`config.mk`:
```
export PLATFORM = ihp-sg13g2
export DESIGN_NAME = smc_result_collector
export DESIGN_NICKNAME = d
export VERILOG_FILES = /design/src/rtl/smc_result_collector.sv
export SDC_FILE = /design/constraint.sdc
export NUM_CORES = 1
export LEC_CHECK = 0
export ABC_AREA = 1
export BUFFER_PORTS_ARGS = -buffer_cell sg13g2_buf_2
export CORE_MARGIN = 22
export CORE_UTILIZATION = 60
export CTS_CLUSTER_SIZE = 4
export DETAILED_ROUTE_END_ITERATION = 12
export GPL_ROUTABILITY_DRIVEN = 0
export MAX_ROUTING_LAYER = Metal4
export PLACE_DENSITY = 0.89
export REMOVE_ABC_BUFFERS = 1
export SYNTH_ARGS = -nofsm -noshare
export SYNTH_HDL_FRONTEND = slang
export SYNTH_SLANG_ARGS = --single-unit
```
`constraint.sdc`:
```
create_clock -name clk -period 1.4 [get_ports clk]
set_input_delay 0.21 -clock clk [delete_from_list [all_inputs] [get_ports clk]]
set_output_delay 0.21 -clock clk [all_outputs]
set_load 0.01 [all_outputs]
```
`src/rtl/smc_result_collector.sv`:
```
// Result collector: frames the SMC result stream into a FIFO drained through a valid/ready port.
// Optional running checksum output enabled by defining SMC_COLLECT_CHKSUM_EN.
module smc_result_collector #(
    parameter int unsigned DATA_W    = 10,
    parameter int unsigned DEPTH     = 8,
    parameter int unsigned FRAME_LEN = 6
) (
    input  logic                     clk,
    input  logic                     reset,
    input  logic                     start,
    input  logic [DATA_W-1:0]        out_n,
    input  logic                     Enable,
    output logic                     rd_valid,
    input  logic                     rd_ready,
    output logic [DATA_W-1:0]        rd_data,
    output logic                     busy,
    output logic                     frame_done,
    output logic                     overflow,
    output logic                     stray,
    output logic [$clog2(DEPTH):0]   level
`ifdef SMC_COLLECT_CHKSUM_EN
    ,
    output logic [15:0]              chksum
`endif
);
    localparam int unsigned PtrW = $clog2(DEPTH);
    localparam int unsigned LvlW = PtrW + 1;

    typedef enum logic [1:0] {StIdle, StCollect, StDone} state_e;

    state_e            state_q, state_d;
    logic [7:0]        cnt_q, cnt_d;
    logic              ovf_q, ovf_d;
    logic              stray_q, stray_d;
    logic              busy_q;
    logic [PtrW-1:0]   wr_ptr_q, wr_ptr_d, rd_ptr_q, rd_ptr_d;
    logic [LvlW-1:0]   level_q, level_d;
    logic [DATA_W-1:0] mem_q [DEPTH];

    logic full, empty, pop, collect_en, push, drop;

    assign full       = (level_q == LvlW'(DEPTH));
    assign empty      = (level_q == '0);
    assign pop        = !empty && rd_ready;
    assign collect_en = (state_q == StCollect) && Enable;
    // A pop frees the slot on the same edge, so a full FIFO still accepts the write.
    assign push       = collect_en && (!full || pop);
    assign drop       = collect_en && full && !pop;

    always_comb begin
        state_d = state_q;
        cnt_d   = cnt_q;
        ovf_d   = ovf_q;
        stray_d = stray_q | (Enable && (state_q != StCollect));
        unique case (state_q)
            StIdle: begin
                if (start) begin
                    state_d = StCollect;
                    cnt_d   = '0;
                    ovf_d   = 1'b0;
                end
            end
            StCollect: begin
                if (Enable) begin
                    cnt_d = cnt_q + 8'd1;
                    if (drop) ovf_d = 1'b1;
                    if (cnt_d == 8'(FRAME_LEN)) state_d = StDone;
                end
            end
            StDone:  state_d = StIdle;
            default: state_d = StIdle;
        endcase
    end

    always_comb begin
        wr_ptr_d = push ? wr_ptr_q + PtrW'(1) : wr_ptr_q;
        rd_ptr_d = pop ? rd_ptr_q + PtrW'(1) : rd_ptr_q;
        level_d  = level_q;
        if (push && !pop) level_d = level_q + LvlW'(1);
        else if (pop && !push) level_d = level_q - LvlW'(1);
    end

    always_ff @(posedge clk) begin
        if (!reset) begin
            state_q  <= StIdle;
            cnt_q    <= '0;
            ovf_q    <= 1'b0;
            stray_q  <= 1'b0;
            busy_q   <= 1'b0;
            wr_ptr_q <= '0;
            rd_ptr_q <= '0;
            level_q  <= '0;
        end else begin
            state_q  <= state_d;
            cnt_q    <= cnt_d;
            ovf_q    <= ovf_d;
            stray_q  <= stray_d;
            busy_q   <= (state_d == StCollect);
            wr_ptr_q <= wr_ptr_d;
            rd_ptr_q <= rd_ptr_d;
            level_q  <= level_d;
        end
    end

    // Storage is cleared on reset so the head reads as zero afterwards.
    always_ff @(posedge clk) begin
        if (!reset) begin
            for (int i = 0; i < DEPTH; i++) mem_q[i] <= '0;
        end else if (push) begin
            mem_q[wr_ptr_q] <= out_n;
        end
    end

`ifdef SMC_COLLECT_CHKSUM_EN
    logic [15:0] chk_q, chk_d;

    always_comb begin
        chk_d = chk_q;
        if (state_q == StIdle && start) chk_d = '0;
        else if (push) chk_d = chk_q + 16'(out_n);
    end

    always_ff @(posedge clk) begin
        if (!reset) chk_q <= '0;
        else        chk_q <= chk_d;
    end

    assign chksum = chk_q;
`endif

    assign rd_valid   = !empty;
    assign rd_data    = mem_q[rd_ptr_q];
    assign busy       = busy_q;
    assign frame_done = (state_q == StDone);
    assign overflow   = ovf_q;
    assign stray      = stray_q;
    assign level      = level_q;
endmodule

```
==> metrics.txt, run 1 <==
run status=complete, but fails checks; failing checks=max-fanout violations, negative setup slack; RSZ-0062 raised after global routing=true; Routed Antenna Nets=0; Final Cycle Share=103%; worst-case reg-to-reg path depth=12; CTS tree=built; max-fanout violation count=1; critical path type=flip-flop to output port; synthesis-stage register bit count=105; largest family of logic cells by synthesized area=compound AO/OA/AOI/OAI gates; Ports=34; Mean Syn Cell Area=16.1 µm²; worst path required time=1190 ps; area of the mapped netlist=0.00930 mm²; sequential area share after synthesis=55.3%; WP data arrival=1240 ps; Synth Flop Type=dfrbpq_1; Top Layer Used=Metal4; Initial DRC Count=372; Metal4 WL=1610 µm; vias in the first global route=approximately 4,500; setup ws final=-47.4 ps; Metal2 wire length=10,400 µm; Sequential Power Share=63.6%; Root Driver=buf_4; largest area contributor in the netlist=dfrbpq_1; clock buffer count from CTS=17; Hold-fix buffers, CTS=0; proportion of synthesized area in mux cells=1.95%; Leak=just over 300 nW; xor/xnor share of the synthesized area=0.624%; Clock Path Buffers=2; die area=0.0284 mm²; nets@finish=796; Synth top area share=between 50% and 60%; GRT Util Overall=between 10% and 20%; net switching power=roughly 1.3 mW; simple-gate share of the synthesized area=between 10% and 20%; tap cells=0; diode count=0; fillers=~570; Post-Route Utilization=roughly 77%; Ys Warns=1; Yosys cell types=28; Port Buffers=33; Pwr Density=574 mW/mm²; Metal3 wire len=7280 µm; vias=4,682; detailed placer's ending HPWL=about 14,000 µm; core area=around 0.015 mm²; CTS sink cnt=around 110; CTS clk-pin slew, worst paths=roughly 40 ps; Rows=32; Synth Instances=roughly 580; proportion of layout cells with a drive suffix above 1=around a fifth; compound-cell area share of the yosys netlist=18.9%; first-pass GRT wire length=approximately 30,000 µm; initial antenna violation count=0; Slew HR=88.4%; drt total wl=19,300 µm; sw frac=19.0%; clock share of power=24.0%; final setup violation count=6; top post-synthesis cells by area=dfrbpq_1 (55%), o21ai_1 (15%), nand2_1 (7.7%); Worst-Margin Slew=292 ps; CP max FO=8; Die W=169 µm; clk_skew=5.86 ps; synth cell count leaders=o21ai_1 (149), dfrbpq_1 (105), nand2_1 (99); H-Tree Depth=4; Fin. Hold Viols=0; Hold Crit Class=input pin to flip-flop; die span in y=169 µm; final total power=6.65 mW; max-cap viol count=0; Residual DRC=0; GR Overflow Total=0; cell internal pwr=approximately 5.4 mW; vias per cell=5.96; Starting Density=61.9%; VDD IR max=around 27 mV; critical path endpoint category=output port; worst skew pair latency=approximately 340 ps; drt wl/cell=24.6 µm; drt first pass iters=4; startpoint types=flip-flop; Worst Hold Path Cells=3; Layout area overhead=24.6%; fin. max-slew vios=0; Logic pwr share=approximately 12%; most frequent cell after synthesis=o21ai_1; largest net degree at the start of global routing=17; fin crit period=roughly 1400 ps; fmax=0.691 GHz
-- flip-flops by register name (all words and copies together), names as in the netlist, named ones only --
register	count
cnt_q	8
level	4
mem_q	80
overflow	1
rd_ptr_q	3
state_q	2
stray	1
wr_ptr_q	3
-- cells in the final DEF, fill, tap and decap left out, drive strengths merged --
cell / synthesis / layout
o21ai: 149 / 149
buf: 26 / 122
nand2: 111 / 111
tiehi: 1 / 105
dfrbpq: 105 / 105
inv: 53 / 60
nor2: 44 / 44
a21oi: 41 / 41
nor3: 11 / 11
nor2b: 11 / 11
mux2: 10 / 10
nand3: 7 / 7
xnor2: 3 / 3
nand3b: 2 / 2
a22oi: 1 / 1
and3: 1 / 1
xor2: 1 / 1
nor4: 1 / 1
nand2b: 1 / 1
-- path summary, 6_finish.rpt --
check                            startpoint  slack (ps)                        end
hold reg to reg   mem_q[0][6]$_SDFFCE_PN0P_         290  mem_q[0][6]$_SDFFCE_PN0P_
hold / removal                     out_n[7]          60  mem_q[3][7]$_SDFFCE_PN0P_
setup / recovery                  flip-flop         -50                 rd_data[7]
setup reg to reg      level[3]$_SDFFE_PN0P_          30  mem_q[7][1]$_SDFFCE_PN0P_
-- critical path, stage by stage, from the launching register on --
cell and delay (ps):
dfrbpq_2 210, inv_4 50, buf_16 80, buf_16 80, o21ai_1 160, o21ai_1 90
mux2_1 150, buf_2 90
-- cells by family (layout without fill, tap and decap cells) --
logic type / after synthesis / in the layout
AOI/OAI and AO/OA: 191 / 191
xor gates and xnor gates: 4 / 4
buffers and inverters: 79 / 182
DFF: 105 / 105
muxes: 10 / 10
other: 1 / 105
and+or+nand+nor: 189 / 189
-- per-stage QoR --
step | cells | setup TNS (ps) | area, µm² | setup slack, ps | hold WS (ps)
after floorplan | 657 | -6980 | 9790 | -238 | 268
after global placement | 743 | 0 | 10600 | 70.8 | 271
after detailed placement | 743 | 0 | 10600 | 12.4 | 283
after CTS | 768 | -193 | 11300 | -29.9 | 43.8
after global routing | 786 | -947 | 11600 | -112 | 27.8
final | 786 | -139 | 11600 | -47.4 | 55.6
-- metal layers --
layer	GRT usage, %	up-vias
Metal5	-	-
Metal1	-	2313
Metal3	12.2	261
Metal2	23.7	2108
Metal4	0.673	0
-- repair_timing --
item,CTS,global route
setup buffers,1,18
setup endpoints to repair,10,67
pin swaps,10,13
gates resized for setup,45,27
-- cell type report --
type / count / area [µm²] / area share (%)
Timing Repair Buffer: 105 / 1280 / 11.0
Inverter: 53 / 354 / 3.05
Tie cell: 105 / 762 / 6.57
Clock buffer: 17 / 392 / 3.38
Sequential cell: 105 / 5150 / 44.4
Clock inverter: 7 / 38.1 / 0.329
Multi-Input combinational cell: 394 / 3620 / 31.2
-- power by group through the flow --
stage / Clock (mW) / Sequential [mW] / Combinational, mW
floorplan: 0 / 4.27 / 0.424
global placement: 0 / 4.26 / 0.676
detailed placement: 0 / 4.26 / 0.703
CTS: 1.62 / 4.22 / 0.754
global route: 1.72 / 4.23 / 0.894
finish: 1.60 / 4.23 / 0.821
(Power assumes the default switching activity.)
==> inputs of run 2 (changes only) <==
clock period = 1.5 ns   (was 1.4 ns; I/O delays follow)
==> run 2 against run 1 <==
The run ends with max-fanout violations unresolved. Clock skew down 3.5 ps. Global-route usage down 0.46 points. Register-to-register slack better by 90 ps. Routed wire length down 9.2%. Sequential share of layout area up 1.7 points. Non-clock buffer count down 12. Largest cell class unchanged.
==> metrics.txt, run 2 (synthesis results as in run 1) <==
run status=complete, but fails checks; failing checks=max-fanout violations; dpl cells=741; max-fanout violation count=1; core area=0.0150 mm²; proportion of layout cells with a drive suffix above 1=17.2%; critical path type=flip-flop to output port; vias=4,526; worst path required time=1270 ps; Residual DRC=0; Die W=around 170 µm; drt total wl=17,500 µm; CTS clk-pin slew, worst paths=40 ps; largest net degree at the start of global routing=17; H-Tree Depth=4; Post-Route Utilization=74.2%; initial antenna violation count=0; final setup TNS=0 ps; Hold-fix buffers, CTS=0; Top reg by flops=mem_q; first-pass GRT wire length=27,800 µm; CTS tree=built; Starting Density=between 60% and 70%; drt first pass iters=6; final cell count without fillers=774; Final Cell Area=0.0112 mm²; RSZ-0062 raised after global routing=true; clock buffer count from CTS=17; Worst-Margin Slew=231 ps; max-cap viol count=0; register area=0.00515 mm²; Fin. Hold Viols=0; final setup violation count=0; GR Overflow Total=0; Ports=34; Rows=32; dpl cell area=0.0105 mm²; commonest non-fill, non-tap cell in the layout=o21ai_1; CTS sink cnt=between 100 and 150; tap cells=0; critical path endpoint category=output port; Largest register FFs=80; Routed Antenna Nets=0; fmax=0.679 GHz; Hold Crit Class=input pin to flip-flop; fin crit period=1470 ps; Root Driver=buf_4; Initial DRC Count=208; Layout area overhead=20.0%; Clock Path Buffers=2; worst skew pair latency=about 340 ps; Pwr Density=547 mW/mm²; clk_skew=2.40 ps; GRT Util Overall=11.7%; drt wl/cell=roughly 23 µm; Slew HR=approximately nine tenths; vias in the first global route=4,413; diode count=0; startpoint types=flip-flop; Leak=309 nW; nets@finish=784; die span in y=around 170 µm; Port Buffers=33; vias per cell=approximately 5.8; CP max FO=6; die area=0.0284 mm²; Final Cycle Share=98.2%; highest-count cells in the layout ignoring fill and taps=o21ai_1 (149), tiehi (105), dfrbpq_1 (103); fin. max-slew vios=0; detailed placer's ending HPWL=13,500 µm; VDD IR max=about 11 mV; fillers=656; WP data arrival=1250 ps; area of the multi-input gates=0.00358 mm²
==> run 2: repair_timing <==
| action | 4_1_cts | 5_1_grt |
|---|---|---|
| setup endpoints to repair | 10 | 41 |
| setup buffers | 0 | 9 |
| gates cloned | 0 | 0 |
| resized for setup | 14 | 31 |
| pin swaps | 0 | 5 |
==> run 2: routing by layer <==
| metal | track usage, % | up-vias | share of wire, % | wire length [µm] |
|---|---|---|---|---|
| Metal5 | - | - | 0 | 0 |
| Metal4 | 0.224 | 0 | 6.9 | 1210 |
| Metal3 | 12.5 | 206 | 41 | 7190 |
| Metal2 | 22.3 | 2038 | 52 | 9140 |
| Metal1 | - | 2282 | - | - |
==> run 2: final timing paths <==
| path | from | endpoint | slack (ps) | cells past startpoint |
|---|---|---|---|---|
| setup / recovery | flip-flop | rd_data[7] | 30 | 7 |
| hold / removal | out_n[3] | mem_q[3][3]$_SDFFCE_PN0P_ | 70 | 3 |
| setup reg to reg | level[3]$_SDFFE_PN0P_ | mem_q[6][6]$_SDFFCE_PN0P_ | 120 | 10 |
| hold reg to reg | stray$_SDFF_PN0_ | stray$_SDFF_PN0_ | 280 | 2 |
==> run 2: power breakdown <==
group | switching, mW | internal, mW | total [mW]
logic | 0.424 | 0.255 | 0.679
clock network | 0.657 | 0.820 | 1.48
registers | 0.0583 | 3.90 | 3.95
total | 1.14 | 4.97 | 6.11
==> run 2: critical path: stages, from the launching register on <==
cell      delay (ps)
dfrbpq_2         200
inv_4             40
buf_8             80
buf_8             80
o21ai_1          130
o21ai_1          120
mux2_1           150
buf_2            100
==> run 2: final cells by class <==
class                   count  area share (%)
repair buffers             93            8.01
clock buffers              17            3.51
multi-input cells         394            32.1
tie cells                 105            6.83
inverters                  53            3.10
flip-flops and latches    105            46.1
clock inverters             7           0.341
==> run 2: stage by stage <==
step	hold slack [ps]	setup slack (ps)	total power [mW]
final	66.6	26.6	6.11
after CTS	48.0	8.03	6.09
after global placement	271	134	4.59
after floorplan	268	-153	4.38
after global routing	32.7	-65.3	6.32
after detailed placement	275	74.9	4.61
==> inputs of run 3 (changes only) <==
CELL_PAD_IN_SITES_DETAIL_PLACEMENT = 0   (was default)
CELL_PAD_IN_SITES_GLOBAL_PLACEMENT = 1   (was default)
CORE_UTILIZATION = 48   (was 60)
PLACE_DENSITY = 0.88   (was 0.89)
==> run 3 against run 2 <==
Critical path depth unchanged. Final area increased by 3.1%. Critical path type unchanged. Sequential power about the same. Non-clock buffer count decreased by 5. Clock skew increased by 5.1 ps. Combinational power decreased by 2%. Global-route usage decreased by 1.9 points. Maximum frequency increased by 3.4%. The flow still finishes with violations (max-fanout violations).
==> metrics.txt, run 3 (synthesis results as in run 1) <==
final setup violation count=0; Ports=34; Routed Antenna Nets=0; Final Cycle Share=a little over nine tenths; setup ws final=75.0 ps; clk_skew=7.55 ps; Pwr Density=612 mW/mm²; RSZ-0062 raised after global routing=true; Metal3 wire len=between 7000 and 8000 µm; clock buffer count from CTS=17; Root Driver=buf_8; Metal4 WL=621 µm; max-fanout violation count=1; core area=0.0189 mm²; Metal2 wire length=9620 µm; Die W=183 µm; Residual DRC=0; CP max FO=8; fin crit period=1430 ps; GRT Util Overall=9.86%; max-cap viol count=0; diode count=0; Worst-Margin Slew=251 ps; run status=complete, but fails checks; drt total wl=17,300 µm; CTS tree=built; detailed placer's ending HPWL=13,300 µm; Leak=521 nW; worst skew pair latency=300 ps; Worst Hold Path Cells=3; Hold-fix buffers, CTS=0; startpoint types=flip-flop; critical path endpoint category=output port; die span in y=roughly 180 µm; Fin. Hold Viols=0; GR Overflow Total=0; largest net degree at the start of global routing=17; dpl cell area=0.0105 mm²; Hold Crit Class=input pin to flip-flop; Top reg by flops=mem_q; Layout area overhead=23.8%; WP data arrival=1200 ps; tap cells=0; DP Worst Slack=84.7 ps; Initial DRC Count=around 250; worst path required time=1270 ps; H-Tree Depth=4; CTS sink cnt=105; proportion of layout cells with a drive suffix above 1=between 10% and 20%; drt first pass iters=7; drt wl/cell=22.5 µm; worst-case reg-to-reg path depth=10; Starting Density=between 40 and 50%; commonest non-fill, non-tap cell in the layout=o21ai_1; nets@finish=779; vias=4,351; VDD IR max=26.7 mV; Slew HR=between 80% and 90%; fin. max-slew vios=0; highest-count cells in the layout ignoring fill and taps=o21ai_1 (149), tiehi (105), dfrbpq_1 (104); initial antenna violation count=0; vias per cell=5.66; Clock Path Buffers=2; Rows=36; critical path type=flip-flop to output port; fmax=~0.7 GHz; Port Buffers=33; failing checks=max-fanout violations; vias in the first global route=4,447; Largest register FFs=80; die area=between 0.03 and 0.04 mm²; fillers=between 1,000 and 1,500; Final Cell Area=0.0115 mm²; CTS clk-pin slew, worst paths=30 ps; first-pass GRT wire length=27,600 µm
==> run 3: changes by cell type in the layout (fill, tap and decap cells not counted) <==
cell,previous run,this run
buf_2,43,45
a21oi_1,29,31
inv_4,6,5
a21oi_2,12,10
dfrbpq_2,2,1
dfrbpq_1,103,104
buf_8,22,8
buf_1,38,28
inv_8,0,1
buf_4,7,8
buf_16,0,16
==> run 3: cell type report <==
cell class	instances	area [µm²]	area share, %
Timing Repair Buffer	88	893	7.75
Clock inverter	7	38.1	0.331
Multi-Input combinational cell	394	3570	31.0
Sequential cell	105	5150	44.7
Clock buffer	17	749	6.51
Inverter	53	354	3.07
Tie cell	105	762	6.62
==> run 3: path summary, 6_finish.rpt <==
| path | from | to | slack, ps |
|---|---|---|---|
| setup reg to reg | state_q[0]$_SDFF_PN0_ | mem_q[5][0]$_SDFFCE_PN0P_ | 90 |
| hold reg to reg | stray$_SDFF_PN0_ | stray$_SDFF_PN0_ | 280 |
| setup / recovery | flip-flop | rd_data[9] | 70 |
| hold / removal | out_n[2] | mem_q[3][2]$_SDFFCE_PN0P_ | 110 |
==> run 3: stage by stage <==
stage / std cells / TNS, ps / power [mW] / utilization, % / hold slack (ps)
after floorplan: 657 / -2130 / 4.38 / - / 268
after global placement: 737 / 0 / 4.61 / 55.8 / 275
after detailed placement: 737 / 0 / 4.63 / 55.8 / 281
after CTS: 761 / 0 / 7.06 / 60.0 / 90.8
after global routing: 769 / -22.6 / 7.26 / 61.0 / 92.4
final: 769 / 0 / 7.04 / 61.0 / 111
==> run 3: repair_timing <==
| item | in CTS | in global routing |
|---|---|---|
| resized for setup | 8 | 21 |
| setup buffers | 0 | 8 |
| pin swaps | 0 | 4 |
| setup endpoints to repair | 10 | 29 |
==> run 3: critical path: stages, from the launching register on <==
cell and delay [ps]:
dfrbpq_2 240, inv_8 60, buf_8 90, buf_2 90, o21ai_1 120, o21ai_1 90, mux2_1 130, buf_2 80
==> run 3: power by group <==
| part | internal, mW | switching [mW] | total (mW) |
|---|---|---|---|
| combinational | 0.252 | 0.412 | 0.664 |
| sequential | 3.90 | 0.0555 | 3.96 |
| clock | 1.61 | 0.811 | 2.42 |
==> run 3: per-layer routing <==
layer | part of all wire (%) | up-vias | track usage (%)
Metal1 | - | 2274 | -
Metal2 | 56 | 1953 | 18.4
Metal3 | 41 | 124 | 10.7
Metal4 | 3.6 | 0 | 0.324
Metal5 | 0 | - | -
